File: src/rtl/seq_detect_pkg.sv
`default_nettype none
// ============================================================================
// Module   : seq_detect_pkg
// Brief    : Shared defaults and width helper for the serial pattern detector.
// Revision : 1.0 - initial release
// ============================================================================
package seq_detect_pkg;

    localparam int              PAT_LEN_DEF = 4;
    localparam logic [3:0]      PAT_RST_DEF = 4'b1011;
    localparam int              CNT_W_DEF   = 8;
    localparam int              FILL_W_DEF  = $clog2(PAT_LEN_DEF);

    // Fill counter must reach PAT_LEN-1.
    function automatic int fill_w(input int pat_len);
        return $clog2(pat_len);
    endfunction

endpackage
`default_nettype wire

File: src/rtl/seq_hist_shreg.sv
`default_nettype none
// ============================================================================
// Module   : seq_hist_shreg
// Brief    : PAT_LEN-1 bit history shift register with saturating fill count.
// Revision : 1.0 - initial release
// ============================================================================
module seq_hist_shreg
    import seq_detect_pkg::*;
#(
    parameter int PAT_LEN = PAT_LEN_DEF
) (
    input  logic               clk,
    input  logic               rst,
    input  logic               shift,
    input  logic               din,
    input  logic               flush,
    output logic [PAT_LEN-2:0] hist,
    output logic               full
);

    localparam int                 c_FILL_W   = fill_w(PAT_LEN);
    localparam logic [c_FILL_W-1:0] c_FILL_MAX = c_FILL_W'(PAT_LEN - 1);

    logic [PAT_LEN-2:0]  r_hist;
    logic [c_FILL_W-1:0] r_fill;
    logic [PAT_LEN-2:0]  w_hist_next;
    logic                w_full;

    generate
        if (PAT_LEN == 2) begin : g_hist_one
            assign w_hist_next = din;
        end else begin : g_hist_multi
            assign w_hist_next = {r_hist[PAT_LEN-3:0], din};
        end
    endgenerate

    assign w_full = (r_fill == c_FILL_MAX);

    always_ff @(posedge clk or posedge rst) begin
        if (rst) begin
            r_hist <= '0;
        end else if (shift) begin
            r_hist <= w_hist_next;
        end
    end

    // Flush wins over shift so a consumed match cannot seed the next one.
    always_ff @(posedge clk or posedge rst) begin
        if (rst) begin
            r_fill <= '0;
        end else if (flush) begin
            r_fill <= '0;
        end else if (shift && !w_full) begin
            r_fill <= r_fill + 1'b1;
        end
    end

    assign hist = r_hist;
    assign full = w_full;

endmodule
`default_nettype wire

File: src/rtl/seq_detect_param.sv
`default_nettype none
// ============================================================================
// Module   : seq_detect_param
// Brief    : Programmable Mealy serial-pattern detector with match counter.
// Revision : 1.0 - initial release
// ============================================================================
module seq_detect_param
    import seq_detect_pkg::*;
#(
    parameter int                 PAT_LEN = PAT_LEN_DEF,
    parameter logic [PAT_LEN-1:0] PAT_RST = PAT_RST_DEF,
    parameter int                 CNT_W   = CNT_W_DEF
) (
    input  logic               clk,
    input  logic               rst,
    input  logic               x,
    input  logic               x_valid,
    input  logic               overlap,
    input  logic               cfg_load,
    input  logic [PAT_LEN-1:0] cfg_pattern,
    input  logic               cnt_clr,
    output logic               y,
    output logic [CNT_W-1:0]   match_cnt,
    output logic               seen
);

    localparam logic [CNT_W-1:0] c_CNT_MAX = {CNT_W{1'b1}};

    logic [PAT_LEN-1:0] r_pat;
    logic [CNT_W-1:0]   r_match_cnt;
    logic               r_seen;
    logic [PAT_LEN-2:0] w_hist;
    logic               w_full;
    logic               w_shift;
    logic               w_flush;
    logic               w_match;

    assign w_shift = x_valid & ~cfg_load;
    assign w_match = w_shift & w_full & ({w_hist, x} == r_pat);
    assign w_flush = cfg_load | (w_match & ~overlap);

    seq_hist_shreg #(
        .PAT_LEN (PAT_LEN)
    ) u_hist (
        .clk   (clk),
        .rst   (rst),
        .shift (w_shift),
        .din   (x),
        .flush (w_flush),
        .hist  (w_hist),
        .full  (w_full)
    );

    always_ff @(posedge clk or posedge rst) begin
        if (rst) begin
            r_pat <= PAT_RST;
        end else if (cfg_load) begin
            r_pat <= cfg_pattern;
        end
    end

    // A clear in the same cycle as a match drops that match.
    always_ff @(posedge clk or posedge rst) begin
        if (rst) begin
            r_match_cnt <= '0;
            r_seen      <= 1'b0;
        end else if (cnt_clr) begin
            r_match_cnt <= '0;
            r_seen      <= 1'b0;
        end else if (w_match) begin
            if (r_match_cnt != c_CNT_MAX) begin
                r_match_cnt <= r_match_cnt + 1'b1;
            end
            r_seen <= 1'b1;
        end
    end

    assign y         = w_match;
    assign match_cnt = r_match_cnt;
    assign seen      = r_seen;

endmodule
`default_nettype wire

File: config.mk
export PLATFORM = ihp-sg13g2
export DESIGN_NAME = seq_detect_param
export DESIGN_NICKNAME = d
export VERILOG_FILES = /design/src/rtl/seq_detect_pkg.sv /design/src/rtl/seq_hist_shreg.sv /design/src/rtl/seq_detect_param.sv
export SDC_FILE = /design/constraint.sdc
export NUM_CORES = 1
export LEC_CHECK = 0
export BUFFER_PORTS_ARGS = -buffer_cell sg13g2_buf_2
export CORE_AREA = 20 20 83 86
export DETAILED_ROUTE_END_ITERATION = 6
export DIE_AREA = 0 0 103 106
export PLACE_DENSITY = 0.68
export SLEW_MARGIN = 20
export SYNTH_ARGS = -nofsm -noshare
export SYNTH_HDL_FRONTEND = slang
export SYNTH_SLANG_ARGS = --single-unit
File: constraint.sdc
create_clock -name clk -period 1 [get_ports clk]
set_clock_uncertainty 0.05 [all_clocks]
set_input_delay 0.05 -clock clk [delete_from_list [all_inputs] [get_ports clk]]
set_output_delay 0.05 -clock clk [all_outputs]
set_load 0.05 [all_outputs]
# Word level (Yosys, flattened, before mapping)
# Cells that the tools add are included.
# classes
n_shift,0
multipliers,0
add_sub_neg,2
n_bitwise,7
div_mod_pow,0
magnitude_cmp,0
reduce_logical,6
muxes,7
n_eq_ne,3
# ops
operator,count
$mux 8,3
$add 8x1->8 const B,1
$ne 8x8->1 const B,1
$reduce_bool 2->1,3
$and 1x1->1,4
$eq 4x4->1,1
$mux 2,2
$add 2x1->2 const B,1
$eq 2x2->1 const B,1
$mux 1,2
$not 1->1,2
$reduce_and 2->1,1
$logic_and 1x1->1,1
$logic_not 1->1,1
$or 1x1->1,1
# totals
inputBits,11
elab_cells,30
mem_bits_rw,0
latchBits,0
n_memories,0
rom_bits,0
regBits,18

# Logic depth before layout (Yosys ltp)
# Gate-level depths: netlist (run 1).
# depth
depth_word,7
mapped_depth,6
depth_no_buf,5

# Modules after synthesis
# A second synthesis (run 1) with hierarchy kept.
# hier_totals
hier_cells,100
area_unflattened_um2,1740.0
# modules_own_cells
module,area_each_um2,instances,cells_each,seq_area_each_um2
seq_detect_param,1364.4,1,84,636.9
seq_hist_shreg,375.6,1,16,244.9

# Worst setup path after synthesis (run 1)
# OpenSTA, ideal clock, no wires.
# synth_path
kind,register to register
startpoint,register u_hist.r_fill[0]
endpoint,register u_hist.r_fill[0]
setup_slack_ns,-0.443
setup_ns,0.121
t_arrival_ns,1.272
required_time_ns,0.829
period_less_slack_ns,1.443
path_stages_with_launch,6
cell_sequence,dfrbpq_1 -> and2_1 -> nand4_1 -> nor3_1 -> nor2b_1 -> nor3_1
# synth_via
elab_chain_cells,6
# synth_lines
element,line_no,rtl
from (decl),seq_hist_shreg.sv:25,logic [c_FILL_W-1:0] r_fill;
from (signal assigned),seq_hist_shreg.sv:54,r_fill <= r_fill + 1'b1;
$eq 2x2->1 *,seq_hist_shreg.sv:37,assign w_full = (r_fill == c_FILL_MAX);
$and 1x1->1 * (2 in a row),seq_detect_param.sv:39,"assign w_match = w_shift & w_full & ({w_hist, x} == r_pat);"
via y,seq_detect_param.sv:22,"output logic y,"
$and 1x1->1 *,seq_detect_param.sv:40,assign w_flush = cfg_load | (w_match & ~overlap);
$or 1x1->1 *,seq_detect_param.sv:40,
$mux 2 / $reduce_bool 2->1 (equally long branches),--,
# The timed path passes the listed nets; every way through them passes the cells marked *. The select of a mux whose other input is x is not followed.
# A chain may end at the register's enable or synchronous reset.

# Final worst setup path (run 1)
# layout_path
startpoint,register u_hist.r_hist[0] (netlist: u_hist.hist[0])
endpoint,output port y
# layout_via
elab_chain_cells,2
# layout_lines
element,line_no,rtl
from (decl),seq_hist_shreg.sv:24,logic [PAT_LEN-2:0] r_hist;
from (signal assigned),seq_hist_shreg.sv:43,r_hist <= w_hist_next;
$eq 4x4->1,seq_detect_param.sv:39,
$and 1x1->1,seq_detect_param.sv:39,
to (decl),seq_detect_param.sv:22,
# No other way between the ends.

==> metrics.txt, run 1 <==
critical path fanouts, max 2; uppermost layer routed Metal4; Die Y 106 µm; Port-buffer cells 20; cell type with the largest total area after synthesis sg13g2_dfrbpq_1; maximum number of pins on one net before global-route repair 9; Critical Path Slowest Stage Cell sg13g2_dfrbpq_2; worst-path cell chain or2_1 > nand4_1 > buf_1 > nor3_2 > buf_2 > buf_8; Vias 876; Required @ worst endpoint 0.90 ns; total standard cell area after synthesis 1640 µm²; Filler Cell Count 200; total half-perimeter wirelength after legalization and detailed placement 2400 µm; average cell area after synthesis 18.5 µm²; cts bufs inserted 5; shortest period the worst path allows 1.15 ns; top post-synthesis cells by count sg13g2_dfrbpq_1, sg13g2_a21oi_1, sg13g2_nor2_1, sg13g2_nand4_1, sg13g2_o21ai_1; instance area at placement 2010 µm²; total global routing overflow 0; initial standard-cell utilization of the core 0.436; H-tree levels 2; Arr. time, crit path 1.05 ns; type of the tightest min-delay check input port to flop; source-to-sink clock delay at the later pin of the worst-skew pair 0.20 ns; post-synthesis net count 100; register bit total from synthesis 18; largest cells by area after synthesis sg13g2_dfrbpq_1, sg13g2_a21oi_1, sg13g2_nor2_1; Power, Total 1.52 mW; number of antenna violations at the first check in global routing 0; count of TritonRoute iterations in the first routing pass 4; launching element type of the critical path flop; Worst IR Drop VDD 5.64 mV; achievable clock frequency 873 MHz; cell at the root of the clock tree sg13g2_buf_2; number of setup violations in the final report 12; Metal2 Routed Length 1990 µm; number of well-tap cells placed 0; sequential area share after synthesis 0.536; prevailing post-synth register cell sg13g2_dfrbpq_1; Worst Max-Slew Pin Slew 0.157 ns; drt initial violations 43; synth unique cells 23; number of vias per cell after detailed routing 5.44; routed wire length on Metal4 35 µm; maximum clock path buffer count 2; wire length of the first global-routing pass 5680 µm; violated checks negative setup slack; DRC violations left 0; most common cell in the netlist sg13g2_dfrbpq_1; max-slew violation count 0; I/O pin count 21; number of rows created at floorplan 16; delay of the slowest critical-path stage 0.21 ns; number of synthesis warnings 1; final setup slack of the worst path -0.146 ns; area of combinational cells with multiple inputs 760 µm²; vias in the first global route 917; number of max-capacitance violations reported 0; final weighted congestion of routability-driven global placement 0.487; Hold Fails Final Rpt 0; ratio of total power to cell area 643 nW/µm²; Hold Path Depth 3; wire length per cell 20.9 µm; Storage cell area 904 µm²; number of cells after detailed placement 135; area of the core 3770 µm²; standby leakage power 102 nW; period utilization 1.15; Post-layout nets 171; fraction of layout instances using a drive strength above 1 0.398; type of element capturing the critical path output port; Syn-to-layout area delta 43.9%; CTS clock-pin slew for the worst setup and hold paths 0.06 ns; final design area excluding fillers 2370 µm²; number of diodes 0; headroom to the max-slew limit 0.937; CTS tree done; clock tree sinks 18; post-synthesis cell count 89; final core area utilization 0.627; path depth of the worst reg2reg path 8; RSZ-0062 raised after global routing yes; routed wire length on Metal3 1340 µm; GR Util All Layers 0.0490; share of the synthesized area in the top cell type 0.536; final wirelength 3370 µm; post-route non-filler standard cell count 161; Setup CP Type flop to output port; number of nets still failing antenna checks after routing 0; result of the run finished with violations; horizontal extent of the die 103 µm; die footprint 10900 µm²; number of max-fanout violations in the final report 0
[cells by family after synthesis]
group                  count (synthesis)  synth area share
buffers and inverters                  5            0.0419
multiplexers                           5            0.0585
AND/OR/NAND/NOR                       45             0.268
AO/OA/AOI/OAI                         14            0.0773
flip-flops                            18             0.536
XOR/XNOR                               2            0.0177
[layer usage]
metal	up-vias	global-route usage
Metal3	10	0.0652
Metal4	0	0
Metal2	394	0.143
Metal5	-	0
Metal1	472	-
[final cells by class]
cell class                      instances  area share
Inverter                                3     0.00690
Sequential cell                        18       0.382
Multi-Input combinational cell         66       0.321
Timing Repair Buffer                   66       0.263
Clock inverter                          2     0.00460
Clock buffer                            6      0.0222
[where the power goes]
part | switching (mW) | total [mW] | internal (mW)
sequential | 0.0192 | 1.05 | 1.03
clock | 0.160 | 0.276 | 0.116
combinational | 0.0838 | 0.199 | 0.115
[sequential cells by signal (all words and copies together), names as in the netlist]
register	cells
r_pat	4
u_hist.hist	3
u_hist.r_fill	2
match_cnt	8
seen	1
[final timing paths]
kind	from	endpoint	slack, ns
min in group asynchronous	rst	r_pat[0]$_DFFE_PP1P_	0.11
max in group asynchronous	rst	u_hist.hist[2]$_DFFE_PP0P_	0.55
setup reg to reg	u_hist.hist[0]$_DFFE_PP0P_	match_cnt[6]$_DFFE_PP0P_	-0.13
hold reg to reg	match_cnt[7]$_DFFE_PP0P_	match_cnt[7]$_DFFE_PP0P_	0.26
hold / removal	cfg_load	u_hist.r_fill[0]$_DFFE_PP0P_	0.03
setup / recovery	u_hist.hist[0]$_DFFE_PP0P_	y	-0.15
[layout by cell type, fill, tap and decap left out, types with 5 or more instances in the layout]
master	synthesis	routed
sg13g2_inv_1	3	5
sg13g2_dfrbpq_2	0	12
sg13g2_a21oi_1	9	7
sg13g2_dlygate4sd3_1	0	6
sg13g2_nand4_1	5	5
sg13g2_buf_1	1	31
sg13g2_dfrbpq_1	18	6
sg13g2_buf_2	0	32
sg13g2_nor2_1	9	6
sg13g2_o21ai_1	5	5
[through the flow]
stage                     setup TNS [ns]  setup slack, ns  hold slack (ns)
after floorplan                   -0.769           -0.171           0.0764
after global placement            -0.181          -0.0472            0.136
after detailed placement          -0.256          -0.0664            0.140
after CTS                         -0.605           -0.119           0.0156
after global routing               -1.92           -0.231           0.0163
final                              -1.08           -0.146           0.0323
[critical path, delay by kind of cell (launching register included)]
kind                   cells  cell delay [ns]
flip-flops                 1             0.21
buffers and inverters      3             0.32
AND/OR/NAND/NOR            3             0.31
[repair_timing]
item	4_1_cts	5_1_grt
endpoints found under the setup margin	12	12
hold buffers	6	0
setup buffers	12	3
pin swaps	17	12
endpoints found under the hold margin	11	0
gates resized for setup	12	13
Note: power is estimated with default switching activity, not from simulation.
==> run 2: changes to the inputs <==
--- a/constraint.sdc
+++ b/constraint.sdc
@@ -4,2 +4,2 @@
 set_output_delay 0.05 -clock clk [all_outputs]
-set_load 0.05 [all_outputs]
+set_load 0.01 [all_outputs]
==> run 2 against run 1 <==
The flow still finishes with violations (negative setup slack). Count of clock-buffer cells in the layout is 1 lower. First-iteration DRC count fell by 21%. Critical endpoint unchanged. Core utilization decreased by 2.7 points. Register-to-register slack improved by 0.03 ns. Power shrank 3.2%.
==> metrics.txt, run 2 (same netlist as run 1, synthesis figures left out) <==
result of the run finished with violations; violated checks negative setup slack; Metal4 Resource Use GR 0 (unchanged); Required @ worst endpoint 0.90 ns (about the same); global-route track usage on Metal3 0.0612 (-0.00395); Post-layout nets 170 (-0.58%); number of nets still failing antenna checks after routing 0 (unchanged); area of the core 3770 µm² (unchanged); drt initial violations 34 (-21%); Power, Total 1.47 mW (-3.2%); RSZ-0062 raised after global routing yes; achievable clock frequency 901 MHz (+3.2%); cts bufs inserted 5 (unchanged); Die Y 106 µm (unchanged); launch instance of the worst min-delay path x; launch point of the worst reg-to-reg path u_hist.hist[1]$_DFFE_PP0P_; ratio of total power to cell area 651 nW/µm² (+1.3%); final design area excluding fillers 2260 µm² (-4.4%); Worst Max-Slew Pin Slew 0.225 ns (+0.0675 ns); Arr. time, crit path 1.01 ns (-0.04 ns); initial standard-cell utilization of the core 0.436 (unchanged); capture instance of the worst register-to-register path match_cnt[6]$_DFFE_PP0P_; flop-to-flop setup slack -0.10 ns (+0.03 ns); Metal2 Use GR 0.116 (-0.0267); instance area at placement 2040 µm² (+1.3%); wire length per cell 19.0 µm (-9.1%); final setup slack of the worst path -0.110 ns (+0.0354 ns); count of TritonRoute iterations in the first routing pass 4 (unchanged); clock tree sinks 18 (unchanged); GR Util All Layers 0.0423 (-0.00674); Syn-to-layout area delta 37.6%; fraction of layout instances using a drive strength above 1 0.264 (-0.133); vias in the first global route 807 (-12%); critical path fanouts, max 3 (+1); final core area utilization 0.600 (-0.0274); number of max-fanout violations in the final report 0 (unchanged); wire length of the first global-routing pass 4840 µm (-15%); DRC violations left 0 (unchanged); total negative slack -0.613 ns (+0.469 ns); number of setup violations in the final report 12 (unchanged); number of rows created at floorplan 16 (unchanged); number of vias per cell after detailed routing 5.26 (-3.4%); launching element type of the critical path flop; flip-flop count of the largest register, all copies and words added 8 (unchanged); H-tree levels 2 (unchanged); I/O pin count 21 (unchanged); die footprint 10900 µm² (unchanged); CTS tree done; Hold Path Depth 2 (-1); horizontal extent of the die 103 µm (unchanged); final wirelength 3020 µm (-10%); maximum number of pins on one net before global-route repair 9 (unchanged); Worst IR Drop VDD 5.80 mV (+2.8%); type of element capturing the critical path output port; maximum clock path buffer count 2 (unchanged); final weighted congestion of routability-driven global placement 0.492 (+1.0%); source-to-sink clock delay at the later pin of the worst-skew pair 0.19 ns (about the same); Setup CP Type flop to output port; commonest cells after routing, fill and taps aside sg13g2_buf_1, sg13g2_buf_2, sg13g2_dfrbpq_1; number of max-capacitance violations reported 0 (unchanged); max-slew violation count 0 (unchanged); number of well-tap cells placed 0 (unchanged); Vias 836 (-4.6%); worst setup timing slack at the placement stage -0.0682 ns (-0.00183 ns); hold-critical path endpoint u_hist.hist[0]$_DFFE_PP0P_; path depth of the worst reg2reg path 7 (-1); total global routing overflow 0 (unchanged); cell at the root of the clock tree sg13g2_buf_2; CTS clock-pin slew for the worst setup and hold paths 0.06 ns (about the same); type of the tightest min-delay check input port to flop; total half-perimeter wirelength after legalization and detailed placement 2370 µm (-1.2%); number of diodes 0 (unchanged); Port-buffer cells 20 (unchanged); standby leakage power 104 nW (+2.2%); most common cell after layout, fill and taps aside sg13g2_buf_1; shortest period the worst path allows 1.11 ns (-0.0354 ns); Hold Fails Final Rpt 0 (unchanged); number of antenna violations at the first check in global routing 0 (unchanged); headroom to the max-slew limit 0.910 (-0.0269); layer with the highest usage Metal2; period utilization 1.11 (-0.0354)
[run 2: changes by cell type in the layout (fill, tap and decap cells not counted), sizes merged]
cell	change
buf	-2
[run 2: layout make-up]
class | instances | area [µm²]
Clock buffer | 5 | 45.4
Clock inverter | 2 | 10.9
Fill cell | 217 | 1510
Inverter | 3 | 16.3
Multi-Input combinational cell | 66 | 726
Sequential cell | 18 | 893
Timing Repair Buffer | 65 | 572
[run 2: how the worst max path moves through the flow]
stage | start | to | slack [ns] | depth (start not counted)
6_report | u_hist.hist[1]$_DFFE_PP0P_ | y | -0.11 | 6
5_1_grt | r_pat[0]$_DFFE_PP1P_ | y | -0.24 | 6
4_1_cts | r_pat[0]$_DFFE_PP1P_ | y | -0.12 | 6
3_5_place_dp | u_hist.hist[1]$_DFFE_PP0P_ | match_cnt[5]$_DFFE_PP0P_ | -0.07 | 5
3_3_place_gp | u_hist.hist[1]$_DFFE_PP0P_ | match_cnt[6]$_DFFE_PP0P_ | -0.03 | 6
2_1_floorplan | u_hist.hist[0]$_DFFE_PP0P_ | match_cnt[2]$_DFFE_PP0P_ | -0.07 | 5
[run 2: where the power goes]
group | internal [mW] | total, mW | switching, mW
Clock | 0.105 | 0.259 | 0.154
Sequential | 1.03 | 1.04 | 0.0178
Combinational | 0.0968 | 0.170 | 0.0737
[run 2: timing repair]
item / CTS / global route
cloned: 0 / 0
setup buffers: 4 / 3
setup endpoints to repair: 12 / 12
pin swaps: 11 / 10
resized for setup: 6 / 4
hold endpoints to repair: 11 / 0
hold buffers: 6 / 0
[run 2: stage by stage]
step	hold slack, ns	instances
after detailed placement	0.138	140
after global placement	0.136	140
after global routing	0.000286	159
after floorplan	0.0764	89
after CTS	0.00919	157
final	0.0234	159
[run 2: critical path, stage by stage (launching register included)]
cell and delay (ns):
sg13g2_dfrbpq_2 0.20, sg13g2_nand2b_1 0.08, sg13g2_buf_1 0.07, sg13g2_nand4_1 0.15, sg13g2_nor3_2 0.14, sg13g2_buf_2 0.10
sg13g2_buf_2 0.08
[run 2: metal layers]
layer	wire (µm)	share of wire	vias to the layer above
Metal1	-	-	475
Metal4	24	0.0079	0
Metal3	1260	0.42	7
Metal5	0	0	-
Metal2	1730	0.57	354
==> run 3: changes to the inputs <==
Clock period 1 ns to 1.01 ns, I/O delays scaled along.
==> run 3 against run 2 <==
The run still ends with negative setup slack unresolved. Combinational power about the same. Critical path depth rose by 1. Die area is the same. Core utilization increased by 0.67 points. Global-route usage increased by 0.30 points. Non-clock buffer count is 3 higher. Cell area up 1.1%. Worst hold slack better by 0.0040 ns. Critical path type is now flop to flop. Critical endpoint is now match_cnt[6]$_DFFE_PP0P_. Largest cell class unchanged.
==> metrics.txt, run 3 (same netlist as run 1, synthesis figures left out) <==
result of the run finished with violations; violated checks negative setup slack; headroom to the max-slew limit 0.908 (-0.00270); Syn-to-layout area delta 39.2%; Combinational Power Share 0.118 (+0.002); share of total power in sequential cells 0.707 (-0.002); number of antenna violations at the first check in global routing 0 (unchanged); type of element capturing the critical path flop; share of power burned in the clock network 0.176 (about the same); sw power 0.244 mW (-0.39%); Die Y 106 µm (unchanged); number of max-fanout violations in the final report 0 (unchanged); Arr. time, crit path 1.16 ns (+0.15 ns); CTS tree done; cell at the root of the clock tree sg13g2_buf_2; total internal power 1.22 mW (-0.74%); maximum clock path buffer count 2 (unchanged); path depth of the worst reg2reg path 7 (unchanged); count of TritonRoute iterations in the first routing pass 4 (unchanged); number of diodes 0 (unchanged); standby leakage power 105 nW (+0.87%); die footprint 10900 µm² (unchanged); net switching fraction of the power 0.167 (+0.000481); launch point of the worst reg-to-reg path u_hist.hist[0]$_DFFE_PP0P_; total half-perimeter wirelength after legalization and detailed placement 2480 µm (+4.6%); maximum number of pins on one net before global-route repair 9 (unchanged); instance area at placement 2030 µm² (-0.36%); number of nets still failing antenna checks after routing 0 (unchanged); commonest cells after routing, fill and taps aside sg13g2_buf_1, sg13g2_buf_2, sg13g2_dfrbpq_1; ratio of total power to cell area 640 nW/µm² (-1.8%); launch instance of the worst min-delay path x; fraction of layout instances using a drive strength above 1 0.259 (-0.00489); Post-layout nets 173 (+1.8%); Worst Max-Slew Pin Slew 0.231 ns (+0.00676 ns); total global routing overflow 0 (unchanged); capture instance of the worst register-to-register path match_cnt[6]$_DFFE_PP0P_; horizontal extent of the die 103 µm (unchanged); most common cell after layout, fill and taps aside sg13g2_buf_1; destination of the critical timing path match_cnt[6]$_DFFE_PP0P_; Vias 854 (+2.2%); final setup slack of the worst path -0.146 ns (-0.0359 ns); final wirelength 3180 µm (+5.2%); GR Util All Layers 0.0453 (+0.00299); initial standard-cell utilization of the core 0.436 (unchanged); Storage cell area 891 µm² (-0.20%); launching element type of the critical path flop; final core area utilization 0.606 (+0.00673); flip-flop count of the largest register, all copies and words added 8 (unchanged); drt initial violations 58 (+71%); number of setup violations in the final report 12 (unchanged); period utilization 1.14; first element of the critical path u_hist.hist[0]$_DFFE_PP0P_; area of the core 3770 µm² (unchanged); worst setup timing slack at the placement stage -0.0875 ns (-0.0193 ns); Setup CP Type flop to flop; area of combinational cells with multiple inputs 719 µm² (-1.0%); number of well-tap cells placed 0 (unchanged); Required @ worst endpoint 1.01 ns (+0.11 ns); RSZ-0062 raised after global routing yes; Filler Cell Count 206 (-5.1%); Hold Fails Final Rpt 0 (unchanged); clock tree sinks 18 (unchanged); number of vias per cell after detailed routing 5.27 (+0.26%); final design area excluding fillers 2290 µm² (+1.1%); achievable clock frequency 865 MHz; flop-to-flop setup slack -0.15 ns (-0.05 ns); DRC violations left 0 (unchanged); Port-buffer cells 20 (unchanged); cts bufs inserted 5 (unchanged); source-to-sink clock delay at the later pin of the worst-skew pair 0.19 ns (about the same); max-slew violation count 0 (unchanged); H-tree levels 2 (unchanged); critical path fanouts, max 3 (unchanged); number of rows created at floorplan 16 (unchanged); final weighted congestion of routability-driven global placement 0.493 (+0.20%); Power, Total 1.46 mW (-0.68%); wire length per cell 19.6 µm (+3.2%); CTS clock-pin slew for the worst setup and hold paths 0.06 ns (about the same); shortest period the worst path allows 1.16 ns; wire length of the first global-routing pass 5380 µm (+11%); number of max-capacitance violations reported 0 (unchanged); Worst IR Drop VDD 4.47 mV (-23%); vias in the first global route 890 (+10%); I/O pin count 21 (unchanged); type of the tightest min-delay check input port to flop
==> run 3: changes by cell type in the layout (fill, tap and decap cells not counted) <==
cell | before | now
sg13g2_a21oi_1 | 7 | 9
sg13g2_a21oi_2 | 2 | 0
sg13g2_buf_2 | 26 | 28
sg13g2_dfrbpq_1 | 12 | 13
sg13g2_dfrbpq_2 | 6 | 5
sg13g2_dlygate4sd3_1 | 6 | 7
sg13g2_nor2b_1 | 3 | 2
sg13g2_nor2b_2 | 1 | 2
==> run 3: power groups by stage <==
stage               logic [mW]  clock network [mW]  registers [mW]
floorplan               0.0920                   0            1.04
global placement         0.145                   0            1.04
detailed placement       0.150                   0            1.04
CTS                      0.171               0.265            1.03
global route             0.192               0.293            1.04
finish                   0.172               0.257            1.03
==> run 3: worst max-delay path, cell delays in order (launching register included) <==
cell	delay, ns
sg13g2_dfrbpq_2	0.20
sg13g2_or2_1	0.08
sg13g2_buf_1	0.07
sg13g2_nand4_1	0.15
sg13g2_buf_1	0.11
sg13g2_nor4_2	0.18
sg13g2_nor2_1	0.07
sg13g2_nor3_1	0.10
==> run 3: worst min path at each step <==
stage | cells past startpoint | to
3_3_place_gp | 2 | r_pat[1]$_DFFE_PP1P_
2_1_floorplan | 1 | r_pat[0]$_DFFE_PP1P_
5_1_grt | 2 | u_hist.hist[0]$_DFFE_PP0P_
4_1_cts | 2 | u_hist.hist[0]$_DFFE_PP0P_
3_5_place_dp | 2 | r_pat[0]$_DFFE_PP1P_
6_report | 2 | u_hist.hist[0]$_DFFE_PP0P_
==> run 3: final cells by class <==
class                   count  share of cell area
flip-flops and latches     18               0.389
inverters                   3             0.00714
clock buffers               5              0.0198
repair buffers             68               0.265
clock inverters             2             0.00476
multi-input cells          66               0.314
==> run 3: metrics by stage <==
step	setup TNS (ns)	std cells	hold slack [ns]
after floorplan	-0.183	89	0.0769
after global placement	-0.0942	139	0.135
after detailed placement	-0.478	139	0.143
after CTS	-0.638	158	0.0174
after global routing	-1.71	162	0.0114
final	-0.790	162	0.0274
==> run 3: repair_timing <==
action                                 CTS  global route
setup buffers                            6             4
pin swaps                               14             9
hold buffers                             6             1
gates resized for setup                  2             7
setup endpoints to repair               12            12
endpoints found under the hold margin   11             1
==> run 3: per-layer routing <==
layer | share of wire | vias up | wire (µm) | global-route usage
Metal5 | 0 | - | 0 | 0
Metal4 | 0.013 | 0 | 42 | 0
Metal3 | 0.40 | 8 | 1270 | 0.0602
Metal2 | 0.59 | 368 | 1860 | 0.132
Metal1 | - | 478 | - | -
